## config.mk

```make
export PLATFORM = ihp-sg13g2
export DESIGN_NAME = cmd_card_responder
export DESIGN_NICKNAME = d
export VERILOG_FILES = /design/src/rtl/cmd_card_responder.sv
export SDC_FILE = /design/constraint.sdc
export NUM_CORES = 1
export LEC_CHECK = 0
export ABC_AREA = 0
export ABC_CLOCK_PERIOD_IN_PS = 1800
export BUFFER_PORTS_ARGS = -buffer_cell sg13g2_buf_2
export CAP_MARGIN = 10
export CORE_AREA = 20 20 280 283
export DETAILED_ROUTE_END_ITERATION = 16
export DIE_AREA = 0 0 300 303
export RECOVER_POWER = 25
export SYNTH_ARGS = -nofsm -noshare
export SYNTH_HDL_FRONTEND = slang
export SYNTH_SLANG_ARGS = --single-unit
```

## constraint.sdc

```tcl
create_clock -name sd_clock -period 1.8 [get_ports sd_clock]
set_input_delay 0.45 -clock sd_clock [delete_from_list [all_inputs] [get_ports sd_clock]]
set_output_delay 0.45 -clock sd_clock [all_outputs]
set_load 0.005 [all_outputs]
```

## src/rtl/cmd_card_responder.sv

```systemverilog
// cmd_card_responder: SD card-side CMD line receiver with CRC7 check and R1/R2-style response transmitter
module cmd_card_responder #(
  parameter int NCR          = 2,
  parameter int RESP_TIMEOUT = 64
) (
  input  logic         sd_clock,
  input  logic         reset,
  input  logic         cmd_in,
  output logic         cmd_out,
  output logic         cmd_oe,
  output logic         cmd_valid,
  output logic [5:0]   cmd_index,
  output logic [31:0]  cmd_arg,
  output logic         crc_error,
  input  logic         resp_strobe,
  input  logic         resp_skip,
  input  logic         resp_long,
  input  logic [127:0] resp_data,
  output logic         resp_ack,
  output logic         no_resp,
  output logic         busy
);
  typedef enum logic [2:0] {IDLE, RECV, CHECK, WAIT_APP, NCR_WAIT, SEND, DONE} state_t;
  localparam logic [15:0] TO_LAST  = 16'(RESP_TIMEOUT - 1);
  localparam logic [15:0] NCR_LAST = 16'(NCR - 1);
  state_t       r_state, w_next;
  logic [15:0]  r_cnt;
  logic [47:0]  r_rx;
  logic [135:0] r_tx;
  logic [6:0]   r_crc;
  logic         r_long, r_no_resp;
  logic         w_frame_ok, w_send_last, w_crc_phase;

  function automatic logic [6:0] crc7_step(input logic [6:0] c, input logic b);
    crc7_step = {c[5:0], 1'b0} ^ ((c[6] ^ b) ? 7'h09 : 7'h00);
  endfunction

  // start bit is always 0 here by construction; the term keeps the frame check complete
  assign w_frame_ok  = !r_rx[47] && r_rx[46] && r_rx[0] && (r_rx[7:1] == r_crc);
  assign w_send_last = r_cnt == (r_long ? 16'd135 : 16'd47);
  // short responses replace bits 40..46 with the CRC computed on the fly
  assign w_crc_phase = !r_long && r_cnt >= 16'd40 && r_cnt < 16'd47;
  assign busy        = r_state != IDLE;
  assign no_resp     = r_no_resp;

  // state register
  always_ff @(posedge sd_clock or negedge reset)
    if (!reset) r_state <= IDLE;
    else r_state <= w_next;

  // next-state decode and per-state outputs
  always_comb begin
    w_next    = r_state;
    cmd_valid = 1'b0;
    crc_error = 1'b0;
    resp_ack  = 1'b0;
    cmd_oe    = 1'b0;
    cmd_out   = 1'b1;
    case (r_state)
      IDLE:     w_next = cmd_in ? IDLE : RECV;
      RECV:     w_next = (r_cnt == 16'd47) ? CHECK : RECV;
      CHECK: begin
        cmd_valid = w_frame_ok;
        crc_error = !w_frame_ok;
        w_next    = w_frame_ok ? WAIT_APP : IDLE;
      end
      WAIT_APP: w_next = resp_skip ? IDLE : resp_strobe ? NCR_WAIT : (r_cnt == TO_LAST) ? IDLE : WAIT_APP;
      NCR_WAIT: w_next = (r_cnt == NCR_LAST) ? SEND : NCR_WAIT;
      SEND: begin
        cmd_oe  = 1'b1;
        cmd_out = w_crc_phase ? r_crc[6] : r_tx[135];
        w_next  = w_send_last ? DONE : SEND;
      end
      DONE: begin
        resp_ack = 1'b1;
        w_next   = IDLE;
      end
      default:  w_next = IDLE;
    endcase
  end

  // datapath: bit counter, receive shifter, shared CRC7, response shifter and decoded command
  always_ff @(posedge sd_clock or negedge reset)
    if (!reset) begin
      r_cnt     <= '0;
      r_rx      <= '0;
      r_tx      <= '0;
      r_crc     <= '0;
      r_long    <= 1'b0;
      r_no_resp <= 1'b0;
      cmd_index <= '0;
      cmd_arg   <= '0;
    end else begin
      r_no_resp <= r_state == WAIT_APP && w_next == IDLE && !resp_skip;
      r_cnt     <= (r_state == IDLE && w_next == RECV) ? 16'd1 : (r_state != w_next) ? 16'd0 : r_cnt + 16'd1;
      r_rx      <= (r_state == RECV) ? {r_rx[46:0], cmd_in} : (r_state == IDLE) ? 48'd0 : r_rx;
      r_crc     <= (r_state == RECV) ? ((r_cnt < 16'd40) ? crc7_step(r_crc, cmd_in) : r_crc)
                 : (r_state == SEND) ? ((r_cnt < 16'd40) ? crc7_step(r_crc, r_tx[135]) : {r_crc[5:0], 1'b0})
                 : 7'd0;
      if (r_state == CHECK && w_frame_ok) begin
        cmd_index <= r_rx[45:40];
        cmd_arg   <= r_rx[39:8];
      end
      if (r_state == WAIT_APP && w_next == NCR_WAIT) begin
        r_long <= resp_long;
        r_tx   <= resp_long ? {2'b00, 6'h3F, resp_data[127:1], 1'b1} : {2'b00, resp_data[37:0], 8'h01, 88'd0};
      end else if (r_state == SEND) r_tx <= {r_tx[134:0], 1'b0};
    end
endmodule

```

; ---- Yosys cells after proc, flatten, opt, wreduce, memory -nomap -nowiden
; Cells that the tools add are included.
[word_totals]
ff_bits = 250
latchBits = 0
ramBits = 0
rom_bits = 0
input_bits = 134
out_inout_bits = 45
elab_cells = 80
n_memories = 0
[op_classes]
n_addsub = 1
n_mul = 0
n_div = 0
order_cmp = 3
n_eq_ne = 15
shift = 0
n_mux = 29
bitwise = 4
reduce_logical = 19
[ops]
columns = cell, count
row1 = $mux W136, 2
row2 = $mux W134, 1
row3 = $mux W48, 2
row4 = $eq A16 B6 Y1 const B, 2
row5 = $lt A16 B6 Y1 const B, 2
row6 = $mux W16, 2
row7 = $mux W7, 4
row8 = $pmux W3 S6, 1
row9 = $add A16 B1 Y16 const B, 1
row10 = $eq A16 B1 Y1 const B, 1
row11 = $eq A16 B8 Y1, 1
row12 = $ge A16 B6 Y1 const B, 1
row13 = $xor A7 B4 Y7, 2
row14 = $eq A3 B3 Y1 const B, 4
row15 = $logic_and A1 B1 Y1, 10
row16 = $mux W1, 8
row17 = $mux W2, 4
row18 = $mux W4, 2
row19 = $mux W8, 1
row20 = $eq A7 B7 Y1, 1
row21 = $eq A3 B1 Y1 const B, 2
row22 = $eq A3 B2 Y1 const B, 2
row23 = $logic_not A3 Y1, 2
row24 = $mux W3, 2
row25 = other kinds (6), 11

; ---- Logic depth before layout (Yosys ltp)
; Gate-level depths: netlist of the first run.
[depth]
ltp_word = 9
depth_mapped = 11
mapped_depth_nobuf = 6

; ---- Least setup slack after synthesis of the first run
; OpenSTA, ideal clock, no wires.
[synth_path]
path_kind = register to output
startpoint = register r_state[0]
endpoint = output port cmd_out
t_arrival_ps = 1040
required_ps = 1350
slack_ps = 310
path_stages_with_launch = 11
path_cell_list = dfrbpq_1 > buf_8 > nor2b_1 > buf_2 > nand2_1 > buf_8 > inv_4 > buf_4 > buf_4 > buf_2 > nand2b_1
[synth_between]
elab_chain_cells = 2
[synth_lines]
columns = element, line_no
row1 = "start, declared", 26  ; state_t r_state, w_next;
row2 = "start signal, assigned", 49  ; else r_state <= w_next;
row3 = $eq A3 B3 Y1, 59  ; case (r_state)
row4 = $mux W1, 59
row5 = "end, declared", 9  ; output logic cmd_out,
; No other way between the ends.

; ---- Worst setup path in the final report of the first run
[layout_path]
startpoint = register r_cnt[6]
endpoint = output port cmd_out
[layout_between]
elab_chain_cells = 5
elab_cells_between_ends = 6
classes_between = 2 x order compare / 2 x mux / 2 x reduce/logical
[layout_lines]
columns = element, line_no
row1 = "start, declared", 27  ; logic [15:0] r_cnt;
row2 = "start signal, assigned", 95  ; r_cnt <= (r_state == IDLE && w_next == RECV) ? 16'd1 : (r_state != w_next) ? 16'd0 : r_cnt + 16'd1;
row3 = $ge A16 B6 Y1, 42  ; assign w_crc_phase = !r_long && r_cnt >= 16'd40 && r_cnt < 16'd47;
row4 = $logic_and A1 B1 Y1, 42
row5 = $logic_and A1 B1 Y1 *, 42
row6 = $mux W1 *, 71  ; cmd_out = w_crc_phase ? r_crc[6] : r_tx[135];
row7 = $mux W1 *, 59
; Mark *: on every way between the ends. The rest lies on a longest branch, timed or not.

==> impl_metrics.csv, run 1 <==
group,metric,value,unit
outcome,status,"finished with violations",
outcome,failed_checks,"negative setup slack",
timing,period_share,100,%
timing,max_freq,553,MHz
floorplanning,die_area,90900,sq um
global_routing,grt_first_pass_wirelength,67.1,mm
critical_path,start_kind,"flip-flop",
critical_path,path_class,"flip-flop to primary output",
cells_and_area,nets,1668,
power_and_ir_drop,power_leakage,2730,nW
global_routing,grtUsageTotal,6.13,%
clocking,cts_made_buffers,41,
routing,drc,0,
routing,drt_pre_antenna_iters,4,
cells_and_area,fill_cells,4145,
logic_synthesis,syn-cell-area,21400,sq um
logic_synthesis,synth_cell_types,38,
min_path,whs_path_depth,2,
clocking,cts_tree,"done",
clocking,htree_levels,3,
clocking,clock_sinks,250,
floorplanning,coreArea,66700,sq um
cells_and_area,area_growth_syn_to_layout,19.2,%
cells_and_area,drive_gt1_share,17.6,%
logic_synthesis,synthCells,1197,
power_and_ir_drop,total_power,17.3,mW
placed_design,place_ws,-0.00829,ns
placed_design,gp_congestion,0.536,
clocking,holdBufCountCts,0,
routing,wl_per_cell,28.0,um
timing,period_needed,1.81,ns
logic_synthesis,yosysWarnings,1,
power_and_ir_drop,irDropWorstVdd,0.0172,V
logic_synthesis,synth_fp_nets,1331,
timing,worstMarginPinSlew,0.295,ns
global_routing,grt_pass1_vias,10100,
critical_path,reg2reg_depth,10,
floorplanning,io_pins,179,
placed_design,hpwl,33.2,mm
timing,skew,0.00758,ns
floorplanning,initial_utilization,32.1,%
critical_path,critical_path_required,1.35,ns
critical_path,worstPathArrival,1.36,ns
critical_path,critical_path.max_fanout,4,
timing,fanout_violations,0,
clocking,cts_max_path_buffers,3,
floorplanning,fp-row-count,68,
floorplanning,die_h,303,um
timing,finalSetupViolations,1,
critical_path,endpoint_kind,"primary output",
logic_synthesis,syn_area_per_cell,17.9,sq um
routing,first_iter_violations,436,
timing,hold_slack,0.302,ns
routing,drtAntennaViolNets,0,
clocking,clk_root_buffer_cell,"buf_8",
routing,via_per_inst,6.13,
routing,vias,9393,
logic_synthesis,ys_ff_latch,250,
floorplanning,taps,0,
global_routing,antenna_found_initial,0,
cells_and_area,post-route-util,38.3,%
timing,rsz0062_at_grt,"true",
timing,setup_ws,-0.00832,ns
floorplanning,die_w,300,um
timing,hold_violations,0,
min_path,worstHoldPathType,"flip-flop to flip-flop",
power_and_ir_drop,powerDensity,677,nW/um^2
global_routing,grt_max_degree,9,
timing,slew_viol_final,0,
cells_and_area,antennaDiodeCount,0,
timing,max_slew_margin,88.2,%
placed_design,port_buffers,178,
logic_synthesis,seq_area_frac_synth,57.2,%
clocking,insertion_delay,0.29,ns
global_routing,grt_overflow_total,0,
routing,drt_wl_total,42.9,mm
logic_synthesis,ys.flop_type,"dfrbpq_1",
run,cap_violations,0,
clocking,clkTransAtPathRegs,0.02,ns
-- sequential cells by signal (all words and copies together) (netlist names) --
signal     count
r_state        3
r_long         1
cmd_index      6
no_resp        1
r_cnt         16
r_rx          48
r_tx         136
r_crc          7
cmd_arg       32
-- critical path, cell delays in order (launching register included) --
cell and delay [ns]:
dfrbpq_2 0.19, or4_2 0.26, nor4_2 0.16, nand2_1 0.09, mux2_1 0.16, nand2b_1 0.10, buf_2 0.10
-- report_power, final --
part           switching [mW]  internal (mW)
Sequential              0.564           9.58
Combinational            1.29           1.21
Clock                    1.63           3.03
Total                    3.48           13.8
-- final timing paths --
path,startpoint,to,slack [ns]
worst max-delay path,r_cnt[6],cmd_out,-0.008
min in group asynchronous,reset,r_tx[103],0.69
worst min-delay path,r_tx[108],r_tx[108],0.30
worst min register to register,r_tx[108],r_tx[108],0.30
worst max register to register,r_cnt[6],r_cnt[0],0.19
max in group asynchronous,reset,r_tx[55],0.49
-- cell usage after synthesis, types with 4 or more instances --
library cell  count  area (sq um)
a21oi_1         105           953
a221oi_1         34           494
a22oi_1          51           553
and2_1          113          1030
buf_1            68           494
buf_2            26           236
buf_4             7           102
buf_8             5           118
dfrbpq_1        250         12200
inv_1            70           381
mux2_1           40           726
nand2_1          24           174
nand2b_1         45           408
nand3_1         101           916
nand4_1           8          87.1
nor2_1           27           196
nor2b_1           4          36.3
nor3_1           25           227
o21ai_1         142          1290
xnor2_1          16           232
xor2_1            8           116
-- layout by cell type (no fill, tap or decap), types with 3 or more instances in the layout --
cell and n:
a221oi_1 34, nor3_1 25, nor2_1 27, and3_1 3, xnor2_1 16, xor2_1 8
a21oi_1 105, inv_1 70, nand3_1 101, dfrbpq_2 7, nor2b_1 4, buf_4 3
buf_16 33, nand2b_1 45, nand2_1 24, dfrbpq_1 243, o21ai_1 142, buf_1 191
buf_8 15, or4_1 3, mux2_1 40, a22oi_1 51, buf_2 201, or2_1 3
nand4_1 8, and2_1 113
-- kinds of logic (layout without fill, tap and decap cells) --
kind of cell | after synthesis | after routing | share of synthesized area (%)
multiplexers | 40 | 40 | 3.39
flip-flops | 250 | 250 | 57.2
buffers and inverters | 178 | 514 | 6.47
XOR/XNOR | 24 | 24 | 1.63
AO/OA/AOI/OAI | 334 | 334 | 15.5
AND/OR/NAND/NOR | 371 | 371 | 15.9
-- layer usage --
metal	wire [um]	GRT usage, %	vias to the layer above
Metal1	-	-	5048
Metal2	21700	14.2	4222
Metal3	20500	10.6	121
Metal4	659	0.0418	2
Metal5	2	0	-
-- through the flow --
step           area [sq um]  TNS (ns)  std cells
6_report              25500  -0.00832       1533
5_1_grt               25500    -0.158       1533
4_1_cts               25600   -0.0272       1531
3_5_place_dp          23800   -0.0231       1478
3_3_place_gp          23800         0       1478
2_1_floorplan         21400         0       1197
-- cell type report --
| cell class | count | area, sq um | share of cell area (%) |
|---|---|---|---|
| sequential | 250 | 12300 | 48.0 |
| multi-input combinational | 769 | 7790 | 30.5 |
| timing repair buffer | 401 | 3390 | 13.3 |
| clock buffer | 42 | 1710 | 6.69 |
| inverter | 71 | 392 | 1.53 |
-- what timing repair did --
item / CTS / global route
setup endpoints to repair: 1 / 17
pin swaps: 5 / 3
resized for setup: 3 / 7
hold endpoints to repair: 0 / 0
setup buffers: 11 / 5
Power figures use the tool's default switching activity.
==> inputs of run 2 (changes only) <==
--- a/config.mk
+++ b/config.mk
@@ -9,9 +9,10 @@
 export ABC_CLOCK_PERIOD_IN_PS = 1800
 export BUFFER_PORTS_ARGS = -buffer_cell sg13g2_buf_2
 export CAP_MARGIN = 10
-export CORE_AREA = 20 20 280 283
+export CORE_AREA = 20 20 215 218
 export DETAILED_ROUTE_END_ITERATION = 16
-export DIE_AREA = 0 0 300 303
+export DIE_AREA = 0 0 235 238
+export PLACE_DENSITY = 0.81
 export RECOVER_POWER = 25
 export SYNTH_ARGS = -nofsm -noshare
 export SYNTH_HDL_FRONTEND = slang
==> run 2 against run 1 <==
Compared with the run above: the flow now finishes without violations; non-clock buffer count increased by 7; via count increased by 3.9%; routed wire length increased by 0.27%; largest cell class unchanged; largest power group unchanged.
==> impl_metrics.csv, run 2 (synthesized netlist as in run 1, its figures left out) <==
group,metric,value,unit
critical_path,r2r_start,"r_cnt[14]",
clocking,cts_made_buffers,41,
timing,finalSetupViolations,0,
timing,skew,0.0161,ns
clocking,clkTransAtPathRegs,0.03,ns
cells_and_area,nets,1675,
min_path,worstHoldPathType,"flip-flop to flip-flop",
min_path,hp-start,"r_tx[134]",
floorplanning,die_area,55900,sq um
timing,period_share,98.2,%
power_and_ir_drop,powerDensity,678,nW/um^2
global_routing,grt_first_pass_wirelength,66.5,mm
min_path,whs_path_depth,2,
clocking,clk_root_buffer_cell,"buf_8",
routing,via_per_inst,6.34,
timing,hold_slack,0.302,ns
clocking,htree_levels,3,
cells_and_area,largest_register_ffs,136,
timing,finalSetupTns,0,ns
global_routing,grtUsageTotal,9.94,%
critical_path,start_kind,"flip-flop",
timing,slew_viol_final,0,
timing,max_slew_margin,85.3,%
timing,worstMarginPinSlew,0.369,ns
cells_and_area,fin_area,25500,sq um
timing,period_needed,1.77,ns
critical_path,path_class,"flip-flop to primary output",
critical_path,critical_path_required,1.35,ns
placed_design,placed_area,23800,sq um
routing,first_iter_violations,537,
cells_and_area,mostFrequentLayoutCells,"dfrbpq_1, buf_1, buf_2, o21ai_1, and2_1",
power_and_ir_drop,power_leakage,937,nW
placed_design,port_buffers,178,
cells_and_area,antennaDiodeCount,0,
critical_path,r2r_slack,0.13,ns
critical_path,r2r-end,"r_cnt[6]",
floorplanning,die_w,235,um
timing,fanout_violations,0,
floorplanning,io_pins,179,
cells_and_area,drive_gt1_share,16.7,%
critical_path,worstPathArrival,1.32,ns
floorplanning,initial_utilization,57.2,%
global_routing,grt_overflow_total,0,
global_routing,grt_max_degree,9,
placed_design,gp_congestion,0.570,
clocking,cts_max_path_buffers,3,
outcome,status,"complete, no violations",
run,cap_violations,0,
routing,drc,0,
global_routing,grt_pass1_vias,9797,
floorplanning,fp-row-count,51,
min_path,min_to,"r_tx[135]",
clocking,clock_sinks,250,
floorplanning,die_h,238,um
timing,hold_violations,0,
cells_and_area,area_growth_syn_to_layout,19.2,%
critical_path,reg2reg_depth,9,
routing,drt_pre_antenna_iters,5,
cells_and_area,regMostFlops,"r_tx",
power_and_ir_drop,irDropWorstVdd,0.00894,V
critical_path,endpoint_kind,"primary output",
cells_and_area,fill_cells,1666,
timing,max_freq,565,MHz
cells_and_area,final_common_cell,"dfrbpq_1",
cells_and_area,top_regs,"r_tx x136, r_rx x48, cmd_arg x32",
critical_path,critical_path.max_fanout,2,
routing,wl_per_cell,28.0,um
floorplanning,taps,0,
placed_design,hpwl,31.6,mm
clocking,cts_tree,"done",
timing,rsz0062_at_grt,"true",
routing,drtAntennaViolNets,0,
floorplanning,coreArea,37500,sq um
routing,drt_wl_total,43.0,mm
global_routing,antenna_found_initial,0,
clocking,insertion_delay,0.30,ns
routing,vias,9764,
cells_and_area,post-route-util,68.2,%
run 2: worst max path at each step:
stage                           from  endpoint  slack (ns)  depth (start not counted)
after CTS                  r_cnt[14]   cmd_out       -0.04                          6
after global placement     resp_skip  r_cnt[3]        0.12                          9
after floorplan           r_state[0]   cmd_out        0.31                         10
final                      r_cnt[14]   cmd_out        0.03                          6
after global routing        r_cnt[9]   cmd_out       -0.07                          6
after detailed placement   resp_skip  r_cnt[6]        0.08                          9
run 2: cell type report:
class | count | area [sq um] | share of cell area (%)
Multi-Input combinational cell | 769 | 7800 | 30.5
Sequential cell | 250 | 12300 | 48.0
Timing Repair Buffer | 408 | 3380 | 13.2
Inverter | 71 | 392 | 1.53
Clock buffer | 42 | 1710 | 6.69
run 2: per-stage QoR:
step           setup slack (ns)  power (mW)  std cells
2_1_floorplan             0.310        11.9       1197
3_3_place_gp              0.120        12.5       1493
3_5_place_dp             0.0795        12.7       1493
4_1_cts                 -0.0417        17.3       1540
5_1_grt                 -0.0692        17.9       1540
6_report                 0.0316        17.3       1540
run 2: what timing repair did:
action / in CTS / in global routing
pin swaps: 4 / 0
setup buffers: 5 / 0
setup endpoints to repair: 1 / 1
gates resized for setup: 5 / 2
hold buffers: 0 / 0
run 2: layer usage:
layer,track usage [%],routed length [um],vias to the layer above
Metal5,0,0,-
Metal4,0,1160,0
Metal3,15.4,18700,227
Metal2,25.3,23200,4469
Metal1,-,-,5068
run 2: power breakdown:
group          switching, mW  internal, mW  total, mW
Combinational           1.35          1.19       2.54
Clock                   1.58          3.03       4.61
Sequential             0.587          9.58       10.2
Total                   3.52          13.8       17.3
run 2: critical path, stage by stage, from the launching register on:
cell and delay, ns:
dfrbpq_2 0.19, or4_2 0.26, nor4_2 0.15, nand2_1 0.09, mux2_1 0.13, nand2b_2 0.13
buf_2 0.10
==> inputs of run 3 (changes only) <==
--- a/config.mk
+++ b/config.mk
@@ -13,7 +13,7 @@
 export DETAILED_ROUTE_END_ITERATION = 16
 export DIE_AREA = 0 0 235 238
 export PLACE_DENSITY = 0.81
-export RECOVER_POWER = 25
+export RECOVER_POWER = 100
 export SYNTH_ARGS = -nofsm -noshare
 export SYNTH_HDL_FRONTEND = slang
 export SYNTH_SLANG_ARGS = --single-unit
==> run 3 against run 2 <==
Compared with the run above: worst hold slack about the same; power hardly changed; combinational power about the same; die area stayed put; sequential share of layout area grew 0.30 points; clock power hardly changed; first-iteration DRC count down 3.5%; clock skew hardly changed; worst setup slack got worse by 0.00087 ns; final cell count is the same; sequential cell count stayed put; via count about the same; critical endpoint unchanged; largest cell class unchanged.
==> impl_metrics.csv, run 3 (synthesized netlist as in run 1, its figures left out) <==
group,metric,value,unit
critical_path,endpoint_kind,"primary output",
routing,vias,9755,
cells_and_area,fin_area,25400,sq um
cells_and_area,final_common_cell,"buf_1",
critical_path,crit_slowest_cell,"or4_2",
cells_and_area,drive_gt1_share,12.9,%
timing,skew,0.0158,ns
floorplanning,fp-row-count,51,
floorplanning,die_area,55900,sq um
routing,drt_pre_antenna_iters,4,
outcome,status,"complete, no violations",
timing,worstMarginPinSlew,0.335,ns
cells_and_area,nets,1675,
timing,slew_viol_final,0,
cells_and_area,top_regs,"r_tx x136, r_rx x48, cmd_arg x32",
placed_design,port_buffers,178,
cells_and_area,mostFrequentLayoutCells,"buf_1, dfrbpq_1, o21ai_1, buf_2, and2_1",
global_routing,grtUsageTotal,9.94,%
floorplanning,die_h,238,um
critical_path,start_kind,"flip-flop",
timing,finalSetupViolations,0,
clocking,htree_levels,3,
clocking,cts_tree,"done",
global_routing,antenna_found_initial,0,
clocking,clk_root_buffer_cell,"buf_8",
placed_design,hpwl,31.6,mm
critical_path,path_class,"flip-flop to primary output",
timing,max_freq,565,MHz
timing,fanout_violations,0,
global_routing,grt_max_degree,9,
placed_design,placed_area,23800,sq um
critical_path,critPathBufInv,1,
clocking,insertion_delay,0.29,ns
critical_path,path_cells,"or4_2 > nor4_2 > nand2_1 > mux2_1 > nand2b_2 > buf_2",
power_and_ir_drop,irDropWorstVdd,0.00917,V
timing,period_share,98.3,%
floorplanning,initial_utilization,57.2,%
timing,period_needed,1.77,ns
routing,first_iter_violations,518,
cells_and_area,area_growth_syn_to_layout,18.5,%
clocking,cts_max_path_buffers,3,
placed_design,gp_congestion,0.570,
critical_path,slowest_delay,0.26,ns
power_and_ir_drop,total_power,17.3,mW
routing,drt_wl_total,42.9,mm
critical_path,critical_path.max_fanout,2,
timing,rsz0062_at_grt,"true",
timing,hold_violations,0,
global_routing,grt_first_pass_wirelength,66.5,mm
cells_and_area,antennaDiodeCount,0,
clocking,clkTransAtPathRegs,0.03,ns
clocking,cts_made_buffers,41,
global_routing,grt_pass1_vias,9797,
routing,via_per_inst,6.33,
clocking,clock_sinks,250,
critical_path,critical_path_required,1.35,ns
critical_path,path_delay_family,"simple AND/OR/NAND/NOR gates",
cells_and_area,regMostFlops,"r_tx",
min_path,worstHoldPathType,"flip-flop to flip-flop",
floorplanning,die_w,235,um
timing,max_slew_margin,86.7,%
power_and_ir_drop,powerDensity,682,nW/um^2
run,cap_violations,0,
cells_and_area,fill_cells,1706,
routing,drtAntennaViolNets,0,
routing,drc,0,
cells_and_area,largest_register_ffs,136,
critical_path,worstPathArrival,1.32,ns
floorplanning,coreArea,37500,sq um
global_routing,grt_overflow_total,0,
floorplanning,io_pins,179,
power_and_ir_drop,power_leakage,935,nW
routing,wl_per_cell,27.9,um
floorplanning,taps,0,
-- run 3: changes by cell type in the layout (fill, tap and decap cells not counted), moves of 2 or more --
cell	previous run	this run
buf_1	211	268
buf_2	190	138
buf_4	4	1
buf_8	12	10
-- run 3: final timing paths --
kind,startpoint,endpoint,slack [ns],cells past startpoint
worst max-delay path,r_cnt[14],cmd_out,0.03,6
worst min-delay path,r_tx[134],r_tx[135],0.30,2
worst max register to register,r_cnt[14],r_cnt[6],0.10,9
worst min register to register,r_tx[134],r_tx[135],0.30,2
max in group asynchronous,reset,r_tx[65],0.47,4
min in group asynchronous,reset,r_tx[111],0.62,2
-- run 3: what timing repair did --
| item | 4_1_cts | 5_1_grt |
|---|---|---|
| resized for setup | 5 | 2 |
| setup buffers | 5 | 0 |
| endpoints found under the hold margin | 0 | 0 |
| pin swaps | 4 | 0 |
| setup endpoints to repair | 1 | 1 |
| cloned | 0 | 0 |
| hold buffers | 0 | 0 |
-- run 3: stage by stage --
| step | hold slack (ns) | setup WS (ns) | instances | TNS [ns] | util, % |
|---|---|---|---|---|---|
| finish | 0.302 | 0.0308 | 1540 | 0 | 67.7 |
| global route | 0.291 | -0.0692 | 1540 | -0.149 | 67.7 |
| CTS | 0.303 | -0.0417 | 1540 | -0.0417 | 68.2 |
| detailed placement | 0.296 | 0.0795 | 1493 | 0 | 63.5 |
| global placement | 0.292 | 0.120 | 1493 | 0 | 63.5 |
| floorplan | 0.273 | 0.310 | 1197 | 0 | - |
-- run 3: worst min-delay path: stages, from the launching register on --
cell and delay (ns):
dfrbpq_1 0.18, nand2_1 0.04, a21oi_1 0.05
-- run 3: area by class of cell --
type	count	area, sq um	area share [%]
clock buffer	42	1710	6.73
inverter	71	392	1.54
multi-input combinational	769	7790	30.7
sequential	250	12300	48.3
timing repair buffer	408	3240	12.7
-- run 3: power by group --
group	internal, mW	total, mW	switching (mW)
sequential	9.58	10.2	0.587
combinational	1.18	2.53	1.35
clock	3.03	4.61	1.59
total	13.8	17.3	3.52
-- run 3: metal layers --
metal / GRT usage (%) / wire length [um] / up-vias
Metal2: 25.3 / 23000 / 4470
Metal1: - / - / 5070
Metal5: 0 / 0 / -
Metal3: 15.4 / 18700 / 215
Metal4: 0 / 1220 / 0
